## src/rtl/manchester_link_ctrl.sv

```systemverilog
// Manchester line-sync controller: hunts half-bit phase by slipping on invalid
// pairs, holds lock, and drives converter enable/sync plus NRZ and PAM4 strobes.
module manchester_link_ctrl #(
  parameter int LOCK_PAIRS = 8,
  parameter int LOSS_PAIRS = 3,
  parameter int ERR_W      = 8
) (
  input  logic             clock,
  input  logic             reset,
  input  logic             manchester_in,
  input  logic             err_clr,
  output logic             locked,
  output logic             conv_enable,
  output logic             dp_sync,
  output logic             half_phase,
  output logic             nrz_strobe,
  output logic             pam_strobe,
  output logic             code_err,
  output logic [ERR_W-1:0] err_count
);

  typedef enum logic {ST_HUNT = 1'b0, ST_LOCKED = 1'b1} state_t;

  localparam logic [7:0]       LOCK_TH = 8'(LOCK_PAIRS);
  localparam logic [7:0]       LOSS_TH = 8'(LOSS_PAIRS);
  localparam logic [ERR_W-1:0] ERR_MAX = {ERR_W{1'b1}};

  state_t           state_q, state_d;
  logic             half_q, half_d;
  logic             prev_q, prev_d;
  logic [7:0]       good_cnt_q, good_cnt_d;
  logic [7:0]       bad_run_q, bad_run_d;
  logic             sym_q, sym_d;
  logic             dp_sync_q, dp_sync_d;
  logic             nrz_strobe_q, nrz_strobe_d;
  logic             pam_strobe_q, pam_strobe_d;
  logic             code_err_q, code_err_d;
  logic [ERR_W-1:0] err_count_q, err_count_d;

  logic       pair_valid;
  logic [7:0] good_inc, bad_inc;

  assign pair_valid = prev_q ^ manchester_in;
  assign good_inc   = (good_cnt_q == 8'hFF) ? good_cnt_q : good_cnt_q + 8'd1;
  assign bad_inc    = (bad_run_q == 8'hFF) ? bad_run_q : bad_run_q + 8'd1;

  always_ff @(posedge clock or posedge reset) begin
    if (reset) begin
      state_q      <= ST_HUNT;
      half_q       <= 1'b0;
      prev_q       <= 1'b0;
      good_cnt_q   <= 8'd0;
      bad_run_q    <= 8'd0;
      sym_q        <= 1'b0;
      dp_sync_q    <= 1'b0;
      nrz_strobe_q <= 1'b0;
      pam_strobe_q <= 1'b0;
      code_err_q   <= 1'b0;
      err_count_q  <= '0;
    end else begin
      state_q      <= state_d;
      half_q       <= half_d;
      prev_q       <= prev_d;
      good_cnt_q   <= good_cnt_d;
      bad_run_q    <= bad_run_d;
      sym_q        <= sym_d;
      dp_sync_q    <= dp_sync_d;
      nrz_strobe_q <= nrz_strobe_d;
      pam_strobe_q <= pam_strobe_d;
      code_err_q   <= code_err_d;
      err_count_q  <= err_count_d;
    end
  end

  // Next-state: phase tracking, lock/loss decisions.
  always_comb begin
    state_d    = state_q;
    half_d     = half_q;
    prev_d     = prev_q;
    good_cnt_d = good_cnt_q;
    bad_run_d  = bad_run_q;
    sym_d      = sym_q;
    if (!half_q) begin
      prev_d = manchester_in;
      half_d = 1'b1;
    end else if (state_q == ST_HUNT) begin
      if (pair_valid) begin
        good_cnt_d = good_inc;
        half_d     = 1'b0;
        if (good_inc >= LOCK_TH) begin
          state_d   = ST_LOCKED;
          sym_d     = 1'b0;
          bad_run_d = 8'd0;
        end
      end else begin
        // Slip: the current sample becomes the first half of a new pair.
        prev_d     = manchester_in;
        good_cnt_d = 8'd0;
      end
    end else begin
      half_d = 1'b0;
      sym_d  = ~sym_q;
      if (pair_valid) begin
        bad_run_d = 8'd0;
      end else begin
        bad_run_d = bad_inc;
        if (bad_inc >= LOSS_TH) begin
          state_d    = ST_HUNT;
          good_cnt_d = 8'd0;
        end
      end
    end
  end

  // Registered outputs: pulses and the violation counter.
  always_comb begin
    dp_sync_d    = 1'b0;
    nrz_strobe_d = 1'b0;
    pam_strobe_d = 1'b0;
    code_err_d   = 1'b0;
    err_count_d  = err_count_q;
    if (half_q && state_q == ST_HUNT && pair_valid && good_inc >= LOCK_TH) begin
      dp_sync_d = 1'b1;
    end
    if (half_q && state_q == ST_LOCKED) begin
      nrz_strobe_d = 1'b1;
      pam_strobe_d = sym_q;
      if (!pair_valid) begin
        code_err_d = 1'b1;
        if (err_count_q != ERR_MAX) err_count_d = err_count_q + ERR_W'(1);
      end
    end
    if (err_clr) err_count_d = '0;
  end

  assign locked      = (state_q == ST_LOCKED);
  assign conv_enable = (state_q == ST_LOCKED);
  assign dp_sync     = dp_sync_q;
  assign half_phase  = half_q;
  assign nrz_strobe  = nrz_strobe_q;
  assign pam_strobe  = pam_strobe_q;
  assign code_err    = code_err_q;
  assign err_count   = err_count_q;

endmodule

```

## config.mk

```make
export PLATFORM = ihp-sg13g2
export DESIGN_NAME = manchester_link_ctrl
export DESIGN_NICKNAME = d
export VERILOG_FILES = /design/src/rtl/manchester_link_ctrl.sv
export SDC_FILE = /design/constraint.sdc
export NUM_CORES = 1
export LEC_CHECK = 0
export BUFFER_PORTS_ARGS = -buffer_cell sg13g2_buf_4
export CELL_PAD_IN_SITES_DETAIL_PLACEMENT = 0
export CELL_PAD_IN_SITES_GLOBAL_PLACEMENT = 1
export CORE_UTILIZATION = 48
export CTS_BUF_LIST = sg13g2_buf_8
export CTS_CLUSTER_DIAMETER = 150
export DETAILED_ROUTE_END_ITERATION = 6
export PLACE_DENSITY = 0.9
export SYNTH_ARGS = -nofsm -noshare
export SYNTH_HDL_FRONTEND = slang
export SYNTH_SLANG_ARGS = --single-unit
```

## constraint.sdc

```tcl
create_clock -name clock -period 1.4 [get_ports clock]
set_input_delay 0.28 -clock clock [delete_from_list [all_inputs] [get_ports clock]]
set_output_delay 0.28 -clock clock [all_outputs]
set_load 0.02 [all_outputs]
```

==> impl_metrics.py <==
metrics = {
    "detailed_routing": {
        "wirelength_um": 5480,
        "drc": 0,
        "drt_iter0_markers": 123,
        "vias": 1547,
        "drtPass1Iterations": 4,
        "routed_via_density": 6.50,
        "antenna_left": 0,
        "wl_per_cell_um": 23.0,
    },
    "synthesis": {
        "syn-cell-area_um2": 3190,
        "synth_largest_area_cell": "dfrbpq_1",
        "yosysWarnings": 1,
        "synth_top_area_share_pct": 49.2,
        "postSynthCellCount": 200,
        "syn_avg_cell_area_um2": 15.9,
        "synth_cell_type_count": 31,
        "ys_seq_area_share_pct": 49.2,
        "synthTopCellsByArea": "dfrbpq_1 (49%), o21ai_1 (6.5%), nand3_1 (4.3%)",
        "ys_ff_latch": 32,
        "synth.net_count": 204,
    },
    "sta": {
        "holdWs_ps": 261,
        "setup_violations": 0,
        "final.min_clock_period_ps": 1200,
        "finalSetupTns_ps": 0,
        "rsz0062_at_grt": "no",
        "clock.fmax_mhz": 831,
        "finalHoldViolations": 0,
        "slew_headroom_pct": 88.2,
        "finalClockSkew_ps": 2.44,
        "drv_slew": 0,
        "period_share_pct": 85.9,
        "drv_fanout": 0,
        "tightest_slew_ps": 295,
    },
    "cells_and_area": {
        "syn_to_final_growth_pct": 17.9,
        "final_area_um2": 3760,
        "seq_area_um2": 1570,
        "fillerInstances": 336,
        "diodes": 0,
        "multi_input_area_um2": 1460,
        "nNetsFinal": 244,
        "layout_common_cells": "dfrbpq_1 (32), o21ai_1 (23), inv_1 (19)",
        "final_common_cell": "dfrbpq_1",
        "drive_above_1_share_pct": 16.4,
    },
    "clock_tree": {
        "cts_root_buffer": "buf_8",
        "cts_buffer_depth": 2,
        "cts_tree": "built",
        "path_clk_slew_ps": 20,
        "numCtsBuffers": 9,
        "hold_buffers": 0,
        "cts_resized": 0,
        "h-tree-depth": 3,
        "clock_latency_ps": 160,
        "cts.sinks": 32,
        "cts_setup_buffers": 0,
    },
    "global_routing": {
        "busiest_layer": "Metal2",
        "grt_max_degree": 9,
        "grt_pass1_wl_um": 9060,
        "track_usage_pct": 5.82,
        "grt.overflow.total": 0,
        "globalRoutemetal4Util_pct": 0.210,
        "grt_antenna_before_repair": 0,
        "metal2_usage_pct": 14.7,
        "grt_pass1_vias": 1577,
        "grt_use_metal3_pct": 9.17,
    },
    "setup_path": {
        "r2r_cells": 5,
        "crit_type": "register to register",
        "crit_arrival_ps": 1240,
        "crit_family": "compound AO/OA/AOI/OAI gates",
        "worstReg2RegEnd": "good_cnt_q[6]",
        "path_buf_inv": 1,
        "max_stage_delay_ps": 280,
        "crit_fanout": 7,
        "slowest_stage": "nor4_1",
        "end_kind": "register",
        "required_ps": 1430,
        "r2r_start": "bad_run_q[5]",
        "r2r_slack_ps": 200,
        "worstPathCellList": "nor4_1 -> a21o_1 -> a21oi_1 -> buf_1 -> a22oi_1",
        "crit_path_start_kind": "register",
    },
    "die": {
        "start_util_pct": 49.5,
        "die-height_um": 116,
        "nWellTaps": 0,
        "rows": 21,
        "chipWidth_um": 116,
        "die_area_um2": 13600,
        "ioPinCount": 19,
        "design.core.area_um2": 6440,
    },
    "hold_path": {
        "min_from": "err_clr",
        "worstHoldPathCells": 2,
        "holdCritPathClass": "primary input to register",
        "hold_end": "err_count[0]",
    },
    "pwr": {
        "leakage_nw": 191,
        "power_mw": 3.12,
        "power_density_nw_per_um2": 830,
        "peakVddDrop_uv": 6270,
    },
    "run_status": {
        "outcome": "complete, no violations",
    },
    "place": {
        "io_buffer_count": 18,
        "gp_congestion": 0.471,
        "placed_area_um2": 3550,
        "dp.final_hpwl_um": 4090,
    },
    "flow_run": {
        "maxCapViolCount": 0,
    },
}
-- metrics by stage --
| step | util, % | instances | worst slack, ps |
|---|---|---|---|
| floorplan | - | 200 | 235 |
| global placement | 55.1 | 229 | 130 |
| detailed placement | 55.1 | 229 | 77.5 |
| CTS | 58.4 | 238 | 197 |
| global route | 58.4 | 238 | 55.6 |
| finish | 58.4 | 238 | 197 |
-- per-layer routing --
layer | vias to the layer above | routed length [um] | share of wire [%]
Metal5 | - | 6 | 0.11
Metal4 | 2 | 117 | 2.1
Metal3 | 30 | 2550 | 47
Metal2 | 697 | 2800 | 51
Metal1 | 818 | - | -
-- synth_stat cells --
library cell / count
nor2_2: 1
and2_1: 7
mux2_2: 1
nor3_1: 10
nand3_1: 15
nand2_1: 9
or3_2: 2
buf_1: 4
a21oi_1: 14
xor2_1: 1
nor4_1: 5
nor2_1: 13
nand3b_1: 2
nor4_2: 1
inv_4: 2
dfrbpq_1: 32
and3_1: 4
nand4_1: 5
nand2_2: 1
nand2b_1: 1
a21o_1: 2
nor2b_1: 3
xnor2_1: 1
o21ai_1: 23
buf_2: 1
inv_1: 19
a21oi_2: 1
and4_1: 6
a22oi_1: 7
mux2_1: 6
a221oi_1: 1
-- area by class of cell --
type | count | share of cell area [%]
inverter | 21 | 3.33
sequential | 32 | 41.7
multi-input combinational | 142 | 38.7
clock buffer | 9 | 5.65
timing repair buffer | 34 | 10.6
-- power by group --
part | internal [mW] | switching [mW]
sequential | 1.50 | 0.124
clock | 0.470 | 0.243
combinational | 0.328 | 0.460
total | 2.29 | 0.827
-- cells by family after synthesis --
| logic type | after synthesis | share of synthesized area [%] |
|---|---|---|
| AOI/OAI and AO/OA | 48 | 14.6 |
| xor gates and xnor gates | 2 | 0.911 |
| buffers and inverters | 26 | 5.13 |
| DFF | 32 | 49.2 |
| muxes | 7 | 4.04 |
| and+or+nand+nor | 85 | 26.1 |
-- worst max path at each step --
stage | cells past startpoint | slack [ps] | to | startpoint
2_1_floorplan | 4 | 240 | err_count[3] | manchester_in
3_3_place_gp | 5 | 130 | err_count[3] | manchester_in
3_5_place_dp | 5 | 80 | err_count[3] | manchester_in
4_1_cts | 4 | 200 | err_count[3] | prev_q
5_1_grt | 5 | 60 | good_cnt_q[6] | bad_run_q[5]
6_report | 5 | 200 | good_cnt_q[6] | bad_run_q[5]
Power figures use the tool's default switching activity.
